==> config.mk <==
export PLATFORM = asap7
export DESIGN_NAME = bpsk_correlator_flat
export DESIGN_NICKNAME = d
export VERILOG_FILES = /design/src/rtl/bpsk_pkg.sv /design/src/rtl/bpsk_correlator_if.sv /design/src/rtl/sine_wave.sv /design/src/rtl/bpsk_correlator.sv /design/src/flat_wrapper.sv
export SDC_FILE = /design/constraint.sdc
export NUM_CORES = 1
export LEC_CHECK = 0
export CAP_MARGIN = 20
export CORE_MARGIN = 2.5
export CORE_UTILIZATION = 45
export CORNER = WC
export DETAILED_ROUTE_END_ITERATION = 12
export DONT_BUFFER_PORTS = 1
export PLACE_DENSITY_LB_ADDON = 0.12
export SYNTH_ARGS = -nofsm -noshare
export SYNTH_HDL_FRONTEND = slang
export SYNTH_SLANG_ARGS = --single-unit
==> constraint.sdc <==
# times in ps, capacitances in fF
create_clock -name clock -period 1450 [get_ports clock]
set_input_delay 145 -clock clock [delete_from_list [all_inputs] [get_ports clock]]
set_output_delay 145 -clock clock [all_outputs]
set_load 1 [all_outputs]
==> src/rtl/bpsk_pkg.sv <==
// Shared widths, decoding-mode encodings and sizing helper for the BPSK correlator.
package bpsk_pkg;
  localparam int DEF_DATA_WIDTH = 8;
  localparam int DEF_SPS        = 16;
  localparam int DEF_ACC_WIDTH  = 2*DEF_DATA_WIDTH + 16;

  typedef enum int {
    DIFF_COHERENT = 0,
    DIFF_DBPSK    = 1
  } diff_mode_e;

  // Narrowest accumulator that cannot overflow over one full symbol.
  function automatic int min_acc_width(int dw, int sps);
    return 2*dw + $clog2(sps);
  endfunction
endpackage

==> src/rtl/bpsk_correlator_if.sv <==
// Sample stream in, symbol decisions out; slave is the correlator's view.
interface bpsk_correlator_if import bpsk_pkg::*; #(
  parameter int DATA_WIDTH = DEF_DATA_WIDTH,
  parameter int ACC_WIDTH  = DEF_ACC_WIDTH
);
  logic signed [DATA_WIDTH-1:0] signal;
  logic                         sample_valid;
  logic                         symbol_sync;
  logic                         sym_valid;
  logic                         sym_ready;
  logic                         sym_bit;
  logic                         sym_erasure;
  logic signed [ACC_WIDTH-1:0]  sym_metric;
  logic                         overrun;
  logic                         clear_overrun;

  modport slave (
    input  signal, sample_valid, symbol_sync, sym_ready, clear_overrun,
    output sym_valid, sym_bit, sym_erasure, sym_metric, overrun
  );
  modport master (
    output signal, sample_valid, symbol_sync, sym_ready, clear_overrun,
    input  sym_valid, sym_bit, sym_erasure, sym_metric, overrun
  );
endinterface

==> src/rtl/sine_wave.sv <==
// One-period sine ROM over SAMPLES_PER_SYMBOL phases, built at elaboration from
// the integer Bhaskara approximation (no real arithmetic in hardware).
module sine_wave import bpsk_pkg::*; #(
  parameter  int DATA_WIDTH         = DEF_DATA_WIDTH,
  parameter  int SAMPLES_PER_SYMBOL = DEF_SPS,
  localparam int PW                 = $clog2(SAMPLES_PER_SYMBOL)
) (
  input  logic [PW-1:0]                i_phase,
  output logic signed [DATA_WIDTH-1:0] o_amp
);
  function automatic logic signed [DATA_WIDTH-1:0] sine_at(int k);
    longint n, amp, x, q, mag;
    bit     neg;
    n   = SAMPLES_PER_SYMBOL;
    amp = (64'sd1 <<< (DATA_WIDTH-1)) - 1;
    x   = 2*longint'(k);
    neg = (x >= n);
    if (neg) x = x - n;
    // x/n is the position within the half period; 16q/(5n^2-4q) ~ sin
    q   = x * (n - x);
    mag = (amp * 16 * q) / (5*n*n - 4*q);
    return DATA_WIDTH'(neg ? -mag : mag);
  endfunction

  logic signed [DATA_WIDTH-1:0] w_tab [SAMPLES_PER_SYMBOL];

  for (genvar k = 0; k < SAMPLES_PER_SYMBOL; k++) begin : g_tab
    assign w_tab[k] = sine_at(k);
  end

  assign o_amp = w_tab[i_phase];
endmodule

==> src/rtl/bpsk_correlator.sv <==
// Sine-reference correlator: integrates signal*ref over each symbol, decides the
// bit (coherent or differential) and holds it behind a valid/ready register.
module bpsk_correlator import bpsk_pkg::*; #(
  parameter int          DATA_WIDTH         = DEF_DATA_WIDTH,
  parameter int          SAMPLES_PER_SYMBOL = DEF_SPS,
  parameter int          ACC_WIDTH          = 2*DATA_WIDTH + 16,
  parameter int unsigned ERASE_THRESH       = 0,
  parameter int          DIFF_MODE          = DIFF_COHERENT
) (
  input logic                clock,
  input logic                reset_n,
  bpsk_correlator_if.slave   bus
);
  localparam int            PW     = $clog2(SAMPLES_PER_SYMBOL);
  localparam int            PROD_W = 2*DATA_WIDTH;
  localparam logic [PW-1:0] LAST   = PW'(SAMPLES_PER_SYMBOL - 1);

  if (ACC_WIDTH < min_acc_width(DATA_WIDTH, SAMPLES_PER_SYMBOL)) begin : g_acc_chk
    $fatal(1, "bpsk_correlator: ACC_WIDTH too narrow for DATA_WIDTH/SAMPLES_PER_SYMBOL");
  end
  if (SAMPLES_PER_SYMBOL < 2 || SAMPLES_PER_SYMBOL > 65535) begin : g_sps_chk
    $fatal(1, "bpsk_correlator: SAMPLES_PER_SYMBOL out of range 2..65535");
  end

  logic [PW-1:0]                r_phase, w_phase;
  logic signed [ACC_WIDTH-1:0]  r_acc, w_base, w_prod_ext, w_sum, r_metric;
  logic signed [DATA_WIDTH-1:0] w_ref;
  logic signed [PROD_W-1:0]     w_prod;
  logic [ACC_WIDTH-1:0]         w_mag;
  logic                         w_last, w_raw, w_bit, w_erase;
  logic                         r_prev_raw, r_sym_valid, r_bit, r_erase, r_overrun;

  // A sync pulse makes this cycle's sample phase 0 of a fresh symbol.
  assign w_phase = bus.symbol_sync ? '0 : r_phase;
  assign w_base  = bus.symbol_sync ? '0 : r_acc;

  sine_wave #(
    .DATA_WIDTH        (DATA_WIDTH),
    .SAMPLES_PER_SYMBOL(SAMPLES_PER_SYMBOL)
  ) u_sine (
    .i_phase(w_phase),
    .o_amp  (w_ref)
  );

  assign w_prod     = bus.signal * w_ref;
  assign w_prod_ext = {{(ACC_WIDTH-PROD_W){w_prod[PROD_W-1]}}, w_prod};
  assign w_sum      = w_base + w_prod_ext;
  assign w_last     = bus.sample_valid && (w_phase == LAST);

  assign w_raw   = w_sum[ACC_WIDTH-1];
  assign w_bit   = (DIFF_MODE == DIFF_DBPSK) ? (w_raw ^ r_prev_raw) : w_raw;
  assign w_mag   = w_raw ? -w_sum : w_sum;
  assign w_erase = {1'b0, w_mag} < (ACC_WIDTH+1)'(ERASE_THRESH);

  always_ff @(posedge clock or negedge reset_n) begin
    if (!reset_n) begin
      r_phase    <= '0;
      r_acc      <= '0;
      r_prev_raw <= 1'b0;
    end else begin
      if (bus.sample_valid) begin
        r_phase <= w_last ? '0 : w_phase + 1'b1;
        r_acc   <= w_last ? '0 : w_sum;
      end else if (bus.symbol_sync) begin
        r_phase <= '0;
        r_acc   <= '0;
      end
      if (bus.symbol_sync)  r_prev_raw <= 1'b0;
      else if (w_last)      r_prev_raw <= w_raw;
    end
  end

  // Decision register: a new decision always loads, even over an unconsumed one.
  always_ff @(posedge clock or negedge reset_n) begin
    if (!reset_n) begin
      r_sym_valid <= 1'b0;
      r_bit       <= 1'b0;
      r_erase     <= 1'b0;
      r_metric    <= '0;
      r_overrun   <= 1'b0;
    end else begin
      if (w_last) begin
        r_sym_valid <= 1'b1;
        r_bit       <= w_bit;
        r_erase     <= w_erase;
        r_metric    <= w_sum;
      end else if (r_sym_valid && bus.sym_ready) begin
        r_sym_valid <= 1'b0;
      end
      if (w_last && r_sym_valid && !bus.sym_ready) r_overrun <= 1'b1;
      else if (bus.clear_overrun)                  r_overrun <= 1'b0;
    end
  end

  assign bus.sym_valid   = r_sym_valid;
  assign bus.sym_bit     = r_bit;
  assign bus.sym_erasure = r_erase;
  assign bus.sym_metric  = r_metric;
  assign bus.overrun     = r_overrun;
endmodule

==> src/flat_wrapper.sv <==
// flat-port wrapper written by rule: the top's interface ports become plain ports
module bpsk_correlator_flat import bpsk_pkg::*;
#(
  parameter int          DATA_WIDTH         = DEF_DATA_WIDTH,
  parameter int          SAMPLES_PER_SYMBOL = DEF_SPS,
  parameter int          ACC_WIDTH          = 2*DATA_WIDTH + 16,
  parameter int unsigned ERASE_THRESH       = 0,
  parameter int          DIFF_MODE          = DIFF_COHERENT
)
  (clock, reset_n, bus_signal, bus_sample_valid, bus_symbol_sync, bus_sym_ready, bus_clear_overrun, bus_sym_valid, bus_sym_bit, bus_sym_erasure, bus_sym_metric, bus_overrun);
  bpsk_correlator_if #(.DATA_WIDTH(DATA_WIDTH), .ACC_WIDTH(ACC_WIDTH)) bus_i ();
  input logic clock;
  input logic reset_n;
  input wire logic [$bits(bus_i.signal)-1:0] bus_signal;
  input wire logic [$bits(bus_i.sample_valid)-1:0] bus_sample_valid;
  input wire logic [$bits(bus_i.symbol_sync)-1:0] bus_symbol_sync;
  input wire logic [$bits(bus_i.sym_ready)-1:0] bus_sym_ready;
  input wire logic [$bits(bus_i.clear_overrun)-1:0] bus_clear_overrun;
  output wire logic [$bits(bus_i.sym_valid)-1:0] bus_sym_valid;
  output wire logic [$bits(bus_i.sym_bit)-1:0] bus_sym_bit;
  output wire logic [$bits(bus_i.sym_erasure)-1:0] bus_sym_erasure;
  output wire logic [$bits(bus_i.sym_metric)-1:0] bus_sym_metric;
  output wire logic [$bits(bus_i.overrun)-1:0] bus_overrun;
  assign bus_i.signal = bus_signal;
  assign bus_i.sample_valid = bus_sample_valid;
  assign bus_i.symbol_sync = bus_symbol_sync;
  assign bus_i.sym_ready = bus_sym_ready;
  assign bus_i.clear_overrun = bus_clear_overrun;
  assign bus_sym_valid = bus_i.sym_valid;
  assign bus_sym_bit = bus_i.sym_bit;
  assign bus_sym_erasure = bus_i.sym_erasure;
  assign bus_sym_metric = bus_i.sym_metric;
  assign bus_overrun = bus_i.overrun;
  bpsk_correlator #(.DATA_WIDTH(DATA_WIDTH), .SAMPLES_PER_SYMBOL(SAMPLES_PER_SYMBOL), .ACC_WIDTH(ACC_WIDTH), .ERASE_THRESH(ERASE_THRESH), .DIFF_MODE(DIFF_MODE)) u_core (.clock(clock), .reset_n(reset_n), .bus(bus_i));
endmodule
Word-level counts from Yosys, hierarchy flattened
Memory sizes are Yosys's and may differ from the RTL's.
Index checks and enable logic that the tools add are counted.
{"block": "word_totals", "output_inout_bits": 36, "n_memories": 1, "inputBits": 14, "rom_bits": 128, "reg_bits": 71}
{"name": "(name not given)", "depth": 16, "word_bits": 8, "read_ports": 1, "rd_clocked_by_memory_dff": 0, "wr": 0, "line_no": "sine_wave.sv:31", "text": "assign o_amp = w_tab[i_phase];"}
{"block": "op_classes", "n_bitwise": 1, "n_mux": 12, "n_eq_ne": 1, "add_sub_neg": 2, "mul": 1, "magnitude_cmp": 1, "n_reduce_logical": 7}
{"operator": "2-to-1 mux 32 bit", "count": 3}
{"operator": "adder 32 x 16 -> 32 bit", "count": 1}
{"operator": "multiplier 8 x 8 -> 16 bit", "count": 1}
{"operator": "2-to-1 mux 8 bit", "count": 2}
{"operator": "2-to-1 mux 4 bit", "count": 3}
{"operator": ">= comparator 5 bit, second input constant", "count": 1}
{"operator": "NOT 4 -> 5 bit", "count": 1}
{"operator": "adder 4 x 1 -> 4 bit, second input constant", "count": 1}
{"operator": "== test 4 bit, second input constant", "count": 1}
{"operator": "logical AND 1 bit", "count": 4}
{"operator": "2-to-1 mux 1 bit", "count": 4}
{"operator": "nonzero test 2 bit", "count": 2}
{"operator": "zero test 1 bit", "count": 1}

Logic depth before layout (Yosys ltp)
Gate-level depths: netlist of run 1.
{"block": "logic_depth", "depth_word": 9, "mapped_depth": 27}

Cells and area by module
From an unflattened synthesis of run 1, not the netlist that was laid out.
{"block": "unflattened", "hier_cells": 1252, "hier_area_um2": 158.660}
{"module": "bpsk_correlator", "seq_area_each_um2": 26.536, "cells_per_inst": 1220, "area_each_um2": 155.525, "instances": 1}
{"module": "sine_wave", "seq_area_each_um2": 0.000, "cells_per_inst": 32, "area_each_um2": 3.135, "instances": 1}

Least setup slack after synthesis of run 1
OpenSTA, ideal clock, no wires.
{"block": "synth_timing", "path_kind": "input port to flip-flop", "start": "in bus_symbol_sync", "end": "reg u_core.r_acc[30]", "setup_time_ps": 40.7, "cell_stages": 25, "path_slack_ps": -63.4, "required_ps": 1409.3, "arrival_ps": 1472.7, "path_cell_list": "BUFx2 -> BUFx2 -> BUFx2 -> NOR2x1 -> FAx1 -> XOR2x2 -> AND4x1 -> AO21x1 -> FAx1 -> OR2x2 -> OR3x1 -> INVx1 -> FAx1 -> MAJx2 -> AO21x1 -> AO21x1 -> AO211x2 -> OAI21x1 -> AO32x1 -> AO32x1 -> AO21x1 -> AO211x2 -> AO22x1 -> XNOR2x2 -> OAI22x1"}
{"block": "synth_between", "elab_chain_len": 9, "word_cells_on_any_way": 12}
{"element": "start, declared", "line_no": "flat_wrapper.sv:16", "text": "input wire logic [$bits(bus_i.symbol_sync)-1:0] bus_symbol_sync;"}
{"element": "2-to-1 mux 4 bit"}
{"element": "NOT 4 -> 5 bit (not written as such)", "line_no": "sine_wave.sv:31"}
{"element": "memory read (16 x 8 bit)"}
{"element": "2-to-1 mux 8 bit (not written as such) (2 in series)", "line_no": "sine_wave.sv:31"}
{"element": "multiplier 8 x 8 -> 16 bit", "line_no": "bpsk_correlator.sv:45", "text": "assign w_prod = bus.signal * w_ref;"}
{"element": "adder 32 x 16 -> 32 bit", "line_no": "bpsk_correlator.sv:47", "text": "assign w_sum = w_base + w_prod_ext;"}
{"element": "2-to-1 mux 32 bit", "line_no": "bpsk_correlator.sv:63", "text": "r_acc <= w_last ? '0 : w_sum;"}
{"element": "2-to-1 mux 32 bit *", "line_no": "bpsk_correlator.sv:61", "text": "if (bus.sample_valid) begin"}
{"element": "end signal, assigned", "line_no": "bpsk_correlator.sv:63"}
{"element": "end, declared", "line_no": "bpsk_correlator.sv:26", "text": "logic signed [ACC_WIDTH-1:0] r_acc, w_base, w_prod_ext, w_sum, r_metric;"}
Mark *: on every way between the ends. The rest lies on a longest branch, timed or not. The select of a mux whose other input is x is not followed.
A chain may end at the register's enable or synchronous reset.

Worst setup path after layout of run 1
{"block": "layout_timing", "start": "reg u_core.r_phase[1]", "end": "reg u_core.r_acc[30]"}
{"block": "layout_between", "elab_chain_len": 9, "word_cells_on_any_way": 11}
{"element": "start, declared", "line_no": "bpsk_correlator.sv:25", "text": "logic [PW-1:0] r_phase, w_phase;"}
{"element": "start signal, assigned", "line_no": "bpsk_correlator.sv:62", "text": "r_phase <= w_last ? '0 : w_phase + 1'b1;"}
{"element": "2-to-1 mux 4 bit *"}
{"element": "NOT 4 -> 5 bit (not written as such)", "line_no": "sine_wave.sv:31"}
{"element": "memory read (16 x 8 bit)"}
{"element": "2-to-1 mux 8 bit (not written as such) (2 in series)", "line_no": "sine_wave.sv:31"}
{"element": "multiplier 8 x 8 -> 16 bit", "line_no": "bpsk_correlator.sv:45"}
{"element": "adder 32 x 16 -> 32 bit", "line_no": "bpsk_correlator.sv:47"}
{"element": "2-to-1 mux 32 bit *", "line_no": "bpsk_correlator.sv:63"}
{"element": "2-to-1 mux 32 bit *", "line_no": "bpsk_correlator.sv:61"}
Marks and branches as above.

==> run summary, run 1 <==
Sequential power share: 18.8%
Diodes inserted: 0
Outcome: finished, final reports clean
Most common cell after layout, fill and taps aside: INVx1
DP Area: 145 um2
DRC violations left: 0
Worst Path Max Fanout: 8
Critical Path AT: 1460 ps
Die W: 22.6 um
Avg Inst Size Synth: 0.124 um2
Layout area overhead: 6.79%
Worst Hold Class: primary input to async pin
Mapped Area: 140 um2
Synth cell types: 45
Internal power: 161 uW
Grt M2 use: 17.1%
Design area: 149 um2
Vias per inst: 7.27
Die height: 22.6 um
Sw Ratio: 46.2%
GP Congestion: 0.557
RSZ-0062 raised after global routing: true
Sw Pwr: 140 uW
VDD IR-drop max: 0.000730 V
CTS max path bufs: 2
Most frequent cells in the layout: INVx1, XNOR2x2, AO21x1, NOR2x1, AND2x2
Fin Clk Skew: 8.34 ps
CTS Buf Count: 9
Final Total Pwr: 303 uW
H-tree depth: 3
Final wirelength: 3190 um
Port Buf Inserts: 0
Final worst-path cycle share: 96.4%
Crit end category: flip-flop
Post-synthesis sequential area ratio: 19.0%
Pleak: 1720 nW
Starting DRT DRC Count: 238
DIE AREA: 512 um2
Routed length per instance: 2.36 um
Minimum clock period: 1398 ps
DRT antenna net count: 0
Initial Utilization: 46.1%
Startpoint types: flip-flop
Clock Latency Late Sink: 100 ps
GR peak layer: M2
DP HPWL: 2610 um
First-pass GRT wire length: 4950 um
Slew Limit Headroom: 13.6%
Gate Count Post-Synth: 1,130
Power share of the clock group: 10.6%
Power density relative to cell area: 2030 nW/um2
Final setup viols: 0
Required time of the critical path: 1512 ps
Total global-route track usage: 7.57%
Share of cells above drive strength 1: 34.7%
Root Driver: BUFx4
Main synth FF type: DFFASRHQNx1
Vias in the first global route: 8,823
DRT Pass-1 Iters: 3
Grt ovf: 0
Final hold viol count: 0
GR M4 Demand/Resource: 1.56%
Std-Cell Rows: 64
Layout fillers: 1,656
Yosys warnings: 1
Setup tns final: 0 ps
Least-Margin Pin Slew: 276 ps
Highest clock rate: 0.715 GHz
Comb power frac: 70.7%
Max Cap Viol: 0
CTS clock-pin slew for the worst setup and hold paths: 45 ps
Largest net degree at the start of global routing: 71
CTS tree: done
Nets: 1,304
Via Count: 9,801
CTS sink cnt: 70
Asr flop ratio synth: 100%
WS Path Type: flip-flop to flip-flop
Core ar.: 303 um2
IO Count: 50
Slew Limit Fails: 0
Final hold slack: 7.98 ps
M3 Track Usage GR: 16.5%
Synth Register Bits: 70
registers in the layout (all words and copies together), names as in the netlist:
register / flops
u_core.r_acc: 32
u_core.bus.overrun: 1
u_core.bus.sym_valid: 1
u_core.bus.sym_bit: 1
u_core.bus.sym_metric: 31
u_core.r_phase: 4
stage by stage:
| stage | cells | setup WS, ps | utilization [%] |
|---|---|---|---|
| after global routing | 1348 | -6.67 | 49.3 |
| after detailed placement | 1313 | -2.37 | 48.0 |
| final | 1348 | 51.6 | 49.3 |
| after CTS | 1333 | 2.03 | 48.9 |
| after global placement | 1313 | -3.93 | 48.0 |
| after floorplan | 1199 | 4.33 | - |
what timing repair did:
action	in CTS	in global routing
endpoints found under the hold margin	0	2
hold buffers	0	1
setup endpoints to repair	5	23
resized for setup	1	5
pin swaps	0	16
cloned	0	0
setup buffers	4	14
metal layers:
layer	share of wire, %	wire length (um)	up-vias
M6	0	0	0
M5	2.0	65	0
M3	53	1680	422
M2	38	1220	5676
M7	0	0	-
M1	-	-	3652
M4	6.8	217	51
worst paths after layout:
| check | startpoint | to | slack, ps | depth (start not counted) |
|---|---|---|---|---|
| setup / recovery | u_core.r_phase[1]$_DFF_PN0_ | u_core.r_acc[30]$_DFF_PN0_ | 52 | 25 |
| hold / removal | reset_n | u_core.bus.sym_metric[1]$_DFFE_PN0P_ | 8 | 0 |
| setup reg to reg | u_core.r_phase[1]$_DFF_PN0_ | u_core.r_acc[30]$_DFF_PN0_ | 52 | 25 |
| hold reg to reg | u_core.r_acc[9]$_DFF_PN0_ | u_core.r_acc[9]$_DFF_PN0_ | 85 | 1 |
| max in group asynchronous | reset_n | u_core.bus.overrun$_DFFE_PN0P_ | 1397 | 1 |
| min in group clock | bus_symbol_sync | u_core.r_phase[1]$_DFF_PN0_ | 40 | 1 |
power groups by stage:
| stage | Combinational [mW] | Sequential (mW) | Clock, mW |
|---|---|---|---|
| 4_1_cts | 0.212 | 0.0568 | 0.0323 |
| 2_1_floorplan | 0.189 | 0.0564 | 0 |
| 3_3_place_gp | 0.211 | 0.0582 | 0 |
| 6_report | 0.214 | 0.0569 | 0.0321 |
| 5_1_grt | 0.225 | 0.0573 | 0.0339 |
| 3_5_place_dp | 0.211 | 0.0581 | 0 |
kinds of logic (layout without fill, tap and decap cells):
kind of cell             count (synthesis)  in the layout  share of synthesized area [%]
AO/OA/AOI/OAI                          263            263                           21.5
other                                    2             71                         0.0625
flip-flops                              70             70                           19.0
AND/OR/NAND/NOR                        368            368                           23.9
adder cells (fa/ha/maj)                 88             88                           12.2
XOR/XNOR                               139            139                           16.0
buffers and inverters                  200            221                           7.44
final cells by class:
cell class / instances / area (um2) / share of cell area [%]
Multi-Input combinational cell: 858 / 103 / 68.9
Sequential cell: 70 / 26.5 / 17.8
Inverter: 153 / 6.71 / 4.49
Timing Repair Buffer: 52 / 4.13 / 2.76
Tap cell: 128 / 3.73 / 2.50
Tie cell: 71 / 3.11 / 2.08
Clock inverter: 7 / 1.39 / 0.927
Clock buffer: 9 / 0.919 / 0.615
synth_stat cells (all sizes together) (27+ instances only):
cell type,instances,area (um2)
NAND2,47,4.17
DFFASRHQN,70,26.5
XOR2,32,5.13
AOI21,27,3.15
OR2,34,2.97
OR3,38,3.32
INV,153,6.71
AND3,37,3.35
FA,75,15.3
AO21,93,8.14
XNOR2,107,17.2
NOR2,89,7.79
OA21,44,4.49
AND2,88,7.76
BUF,47,3.70
worst max-delay path, cell delays in order, from the launching register on:
cell         delay (ps)
DFFASRHQNx1         109
BUFx2                51
NOR2x1               29
AO32x1               59
OA21x2               60
BUFx2                40
AND4x1               54
FAx1                 91
XOR2x2               62
FAx1                117
OR2x2                58
OR3x1                58
INVx1                27
FAx1                 43
MAJx2                52
AO21x1               35
AO21x1               40
AO211x2              42
OAI21x1              25
AO32x1               50
AO32x1               53
AO21x2               45
AO211x2              43
AO22x1               34
XNOR2x2              59
OAI22x1              22
(Power assumes the default switching activity.)
==> run 2, diff against run 1 <==
Settings changed: CAP_MARGIN 20 to 10, CTS_CLUSTER_SIZE set to 8, GPL_TIMING_DRIVEN set to 0.
==> run 2 against run 1 <==
Effect of this change: critical path depth grew 1; sequential power shrank 0.7%; non-clock buffer count grew 25; final cell count grew 1.9%; hold slack gained 5.0 ps; maximum frequency shrank 0.23%; routed wire length grew 1.8%; clock skew shrank 1.4 ps; largest cell class unchanged; highest routed layer unchanged.
==> run summary, run 2 (same netlist as run 1, synthesis figures left out) <==
Final wirelength: 3240 um (+1.8%)
R2R depth: 26 (+4.0%)
DRT Pass-1 Iters: 4 (+1)
Outcome: finished, final reports clean
CTS tree: done
Worst Path Max Fanout: 9 (+1)
First-pass GRT wire length: 4960 um (+0.22%)
Initial Utilization: 46.1% (unchanged)
Most common cell after layout, fill and taps aside: INVx1
Root Driver: BUFx4
Fin Clk Skew: 6.91 ps (-1.44 ps)
DRT antenna net count: 0 (unchanged)
Setup tns final: 0 ps (unchanged)
VDD IR-drop max: 0.000601 V (-18%)
Slew Limit Fails: 0 (unchanged)
Port Buf Inserts: 0 (unchanged)
DP HPWL: 2700 um (+3.3%)
Die W: 22.6 um (unchanged)
Final worst-path cycle share: 96.7% (+0.23 points)
RR Startpoint: u_core.r_phase[0]$_DFF_PN0_
Routed length per instance: 2.36 um (-0.14%)
Clock Latency Late Sink: 94 ps (-5 ps)
Reg with most FFs: u_core.r_acc
Grt ovf: 0 (unchanged)
Critical Path AT: 1462 ps (+2 ps)
Via Count: 9,888 (+0.89%)
WS Path Type: flip-flop to flip-flop
Starting DRT DRC Count: 234 (-1.7%)
Largest net degree at the start of global routing: 71 (unchanged)
Worst setup margin: 48.4 ps (-3.27 ps)
Highest clock rate: 0.713 GHz (-0.23%)
Power density relative to cell area: 2030 nW/um2 (+0.20%)
Vias per inst: 7.20 (-1.0%)
Final Total Pwr: 308 uW (+1.7%)
Share of cells above drive strength 1: 36.4% (+1.8 points)
H-tree depth: 3 (unchanged)
RR Endpoint: u_core.r_acc[30]$_DFF_PN0_
Final Core Density: 50.0% (+0.75 points)
Worst Hold Class: primary input to async pin
Crit end category: flip-flop
CTS clock-pin slew for the worst setup and hold paths: 38 ps (-7 ps)
Pleak: 1790 nW (+4.0%)
Layout area overhead: 8.40%
Hold_buf cts: 0 (unchanged)
Nets: 1,330 (+2.0%)
Most frequent cells in the layout: INVx1, XNOR2x2, AO21x1, NOR2x1, AND2x2
Diodes inserted: 0 (unchanged)
IO Count: 50 (unchanged)
Critical Path Max Stage Delay: 120 ps (+4 ps)
Worst path top cell family by delay: compound AO/OA/AOI/OAI gates
CTS max path bufs: 2 (unchanged)
Slowest-stage cell, CP: DFFASRHQNx1
Flop2flop setup slack: 48 ps (-3 ps)
Startpoint types: flip-flop
Least-Margin Pin Slew: 263 ps (-13.0 ps)
Final hold viol count: 0 (unchanged)
CTS Buf Count: 9 (unchanged)
Vias in the first global route: 8,979 (+1.8%)
Die height: 22.6 um (unchanged)
DIE AREA: 512 um2 (unchanged)
Std-Cell Rows: 64 (unchanged)
Core ar.: 303 um2 (unchanged)
Final hold slack: 13.0 ps (+4.98 ps)
Total global-route track usage: 7.60% (+0.031 points)
CTS sink cnt: 70 (unchanged)
Final setup viols: 0 (unchanged)
GP Congestion: 0.561 (+0.84%)
Slew Limit Headroom: 17.7% (+4.1 points)
Max Cap Viol: 0 (unchanged)
DRC violations left: 0 (unchanged)
RSZ-0062 raised after global routing: false
Max reg flops: 32 (unchanged)
DP Worst Slack: -165 ps (-163 ps)
Minimum clock period: 1402 ps (+3.27 ps)
Required time of the critical path: 1510 ps (-2 ps)
Buf+Inv Stages, Crit Path: 3 (unchanged)
==> run 2: cell count changes in the layout (fill, tap and decap cells not counted), sizes merged <==
cell     previous run  this run
BUF                61        88
CKINVDC             3         0
AOI21              27        28
INV               157       158
==> run 2: metal layers <==
layer	share of wire (%)	up-vias	routed length [um]	GRT usage (%)
M7	0	-	0	0
M6	0	0	0	0
M5	2.0	0	64	1.15
M4	6.8	44	222	1.15
M3	53	405	1720	16.6
M2	38	5733	1230	17.5
M1	-	3706	-	-
==> run 2: metrics by stage <==
stage | instances | instance area, um2
finish | 1374 | 152
global route | 1374 | 152
CTS | 1361 | 150
detailed placement | 1328 | 147
global placement | 1327 | 147
floorplan | 1199 | 143
==> run 2: how the worst max path moves through the flow <==
stage | startpoint | to | slack [ps] | cells past startpoint
global route | u_core.r_phase[0]$_DFF_PN0_ | u_core.r_acc[28]$_DFF_PN0_ | 1 | 26
detailed placement | bus_symbol_sync | u_core.r_acc[30]$_DFF_PN0_ | -165 | 25
finish | u_core.r_phase[0]$_DFF_PN0_ | u_core.r_acc[30]$_DFF_PN0_ | 48 | 26
global placement | bus_symbol_sync | u_core.r_acc[30]$_DFF_PN0_ | -158 | 25
CTS | u_core.r_phase[2]$_DFF_PN0_ | u_core.r_acc[30]$_DFF_PN0_ | 7 | 24
floorplan | bus_symbol_sync | u_core.r_acc[30]$_DFF_PN0_ | 4 | 25
==> run 2: report_power, final <==
group / internal [mW] / switching, mW
clock network: 0.0149 / 0.0178
registers: 0.0492 / 0.00714
logic: 0.103 / 0.115
==> run 2: final cells by class <==
| type | instances | area (um2) |
|---|---|---|
| Fill cell | 1684 | 152 |
| Multi-Input combinational cell | 859 | 103 |
| Sequential cell | 70 | 26.5 |
| Inverter | 153 | 6.74 |
| Buffer | 46 | 3.85 |
| Tap cell | 128 | 3.73 |
| Tie cell | 71 | 3.11 |
| Timing Repair Buffer | 31 | 2.68 |
| Clock buffer | 11 | 1.33 |
| Clock inverter | 5 | 0.481 |
==> run 2: what timing repair did <==
| action | 4_1_cts | 5_1_grt |
|---|---|---|
| setup buffers | 17 | 13 |
| gates resized for setup | 1 | 11 |
| pin swaps | 9 | 14 |
| setup endpoints to repair | 14 | 15 |
| cloned | 0 | 1 |
==> run 2: worst register-to-register path: cells and delay by family (launching register included) <==
kind / cells / stage delay [ps]
simple gates: 5 / 248
compound gates: 12 / 481
fa+ha+maj: 4 / 278
flops: 1 / 120
buf+inv: 3 / 104
xor+xnor: 2 / 135
==> run 3, diff against run 2 <==
Clock period 1450 ps to 1260 ps, I/O delays scaled along.
==> run 3 against run 2 <==
Effect of this change: utilization grew 0.66 points; largest cell class unchanged; die area is the same; clock-buffer cell count shrank 1; the flow now finishes with violations (setup timing).
==> run summary, run 3 (same netlist as run 1, synthesis figures left out) <==
CTS clock-pin slew for the worst setup and hold paths: 40 ps (+2 ps)
DIE AREA: 512 um2 (unchanged)
Pleak: 1830 nW (+2.3%)
RR Startpoint: u_core.r_phase[0]$_DFF_PN0_
Worst setup path startpoint: u_core.r_phase[0]$_DFF_PN0_
Vias in the first global route: 9,206 (+2.5%)
DP HPWL: 2710 um (+0.33%)
Largest net degree at the start of global routing: 71 (unchanged)
Total global-route track usage: 7.71% (+0.11 points)
Clock Latency Late Sink: 96 ps (+2 ps)
Layout area overhead: 9.83%
Setup tns final: -2568 ps (-2568 ps)
Final Core Density: 50.7% (+0.66 points)
DRT Pass-1 Iters: 4 (unchanged)
Startpoint types: flip-flop
IO Count: 50 (unchanged)
Design area: 154 um2 (+1.3%)
Starting DRT DRC Count: 290 (+24%)
Crit end category: flip-flop
RSZ-0062 raised after global routing: true
Initial Utilization: 46.1% (unchanged)
H-tree depth: 3 (unchanged)
Via Count: 10.2k (+2.9%)
Std-Cell Rows: 64 (unchanged)
Vias per inst: 7.27 (+1.1%)
Share of cells above drive strength 1: 38.2% (+1.8 points)
M4 routed WL: 209 um (-5.9%)
Core ar.: 303 um2 (unchanged)
Max Cap Viol: 0 (unchanged)
Least-Margin Pin Slew: 231 ps (-31.9 ps)
Final setup viols: 37 (+37)
GP Congestion: 0.559 (-0.43%)
Die W: 22.6 um (unchanged)
WL M3: 1750 um (+1.7%)
Port Buf Inserts: 0 (unchanged)
DRC violations left: 0 (unchanged)
Routed length per instance: 2.35 um (-0.39%)
Final hold viol count: 0 (unchanged)
Critical Path AT: 1440 ps (-22 ps)
Most frequent cells in the layout: INVx1, XNOR2x2, AO21x1, NOR2x1, AND2x2
Most common cell after layout, fill and taps aside: INVx1
Nets: 1,355 (+1.9%)
CTS max path bufs: 2 (unchanged)
CTS tree: done
First-pass GRT wire length: 5040 um (+1.5%)
Worst Path Max Fanout: 7 (-2)
Power density relative to cell area: 2340 nW/um2 (+15%)
Fin Clk Skew: 7.78 ps (+0.870 ps)
Grt ovf: 0 (unchanged)
Required time of the critical path: 1322 ps (-188 ps)
Highest clock rate: 0.726 GHz (+1.7%)
Worst setup margin: -118 ps (-166 ps)
DP Area: 147 um2 (about the same)
Non-Filler Instances: 1,399 (+1.8%)
WS Path Type: flip-flop to flip-flop
Slew Limit Fails: 0 (unchanged)
Outcome: complete, but fails checks
CTS Buf Count: 9 (unchanged)
Slew Limit Headroom: 27.7% (+10 points)
CP most frequent cell: FAx1
Die height: 22.6 um (unchanged)
Minimum clock period: 1378 ps (-23.9 ps)
Failing checks: setup timing
DRT antenna net count: 0 (unchanged)
Slowest-stage cell, CP: DFFASRHQNx1
Worst Hold Class: primary input to async pin
VDD IR-drop max: 0.000794 V (+32%)
DP Cell Count: 1,327 (-0.075%)
Final worst-path cycle share: 109% (+13 points)
Reg with most FFs: u_core.r_acc
Final wirelength: 3290 um (+1.4%)
Diodes inserted: 0 (unchanged)
Critical Path Max Stage Delay: 110 ps (-10 ps)
Layout fillers: 1,706 (+1.3%)
Root Driver: BUFx4
CTS sink cnt: 70 (unchanged)
Max reg flops: 32 (unchanged)
Wl on M2: 1260 um (+2.4%)
run 3: changes by cell type in the layout (fill, tap and decap cells not counted), moves of 2 or more:
cell   previous run  this run
BUFx2            58        71
BUFx3             9        22
INVx3             1         3
INVx5             2         0
run 3: worst max-delay path, delay by kind of cell (launching register included):
family          cells  cell delay, ps
buf+inv             3             114
xor+xnor            2             130
fa+ha+maj           3             219
flops               1             110
compound gates     10             384
simple gates        7             379
run 3: worst paths after layout:
| path | to | slack (ps) | depth (start not counted) |
|---|---|---|---|
| setup / recovery | u_core.r_acc[30]$_DFF_PN0_ | -118 | 25 |
| hold / removal | u_core.bus.sym_metric[20]$_DFFE_PN0P_ | 37 | 1 |
| setup reg to reg | u_core.r_acc[30]$_DFF_PN0_ | -118 | 25 |
| hold reg to reg | u_core.r_acc[20]$_DFF_PN0_ | 84 | 1 |
| max in group asynchronous | u_core.r_acc[12]$_DFF_PN0_ | 1158 | 1 |
| min in group clock | u_core.bus.sym_valid$_DFFE_PN0P_ | 41 | 2 |
run 3: through the flow:
stage | hold slack (ps) | setup slack, ps | power, mW
2_1_floorplan | 81.2 | -167 | 0.282
4_1_cts | 37.6 | -104 | 0.359
3_5_place_dp | 84.8 | -324 | 0.311
5_1_grt | 34.9 | -158 | 0.374
6_report | 36.6 | -118 | 0.359
3_3_place_gp | 84.5 | -324 | 0.310
run 3: final cells by class:
class	count	area, um2	area share, %
tap	128	3.73	2.43
sequential	70	26.5	17.3
timing repair buffer	57	4.59	2.99
multi-input combinational	858	103	67.3
tie	71	3.11	2.02
buffer	46	3.91	2.54
clock buffer	10	1.12	0.731
clock inverter	6	0.539	0.351
inverter	153	6.75	4.39
run 3: power by group:
part	switching [mW]	internal (mW)	leakage [nW]	total [mW]
sequential	0.00815	0.0566	153	0.0649
combinational	0.135	0.122	1650	0.258
clock	0.0212	0.0147	27.9	0.0359
run 3: repair_timing:
action,CTS,global route
setup buffers,47,9
setup endpoints to repair,47,38
gates cloned,0,0
hold buffers,1,0
pin swaps,55,17
endpoints found under the hold margin,70,0
run 3: routing by layer:
| layer | track usage (%) | vias up | part of all wire (%) |
|---|---|---|---|
| M5 | 1.10 | 0 | 2.0 |
| M3 | 17.1 | 437 | 53 |
| M7 | 0 | - | 0 |
| M2 | 17.4 | 5927 | 38 |
| M6 | 0 | 0 | 0 |
| M4 | 1.21 | 59 | 6.4 |
| M1 | - | 3753 | - |
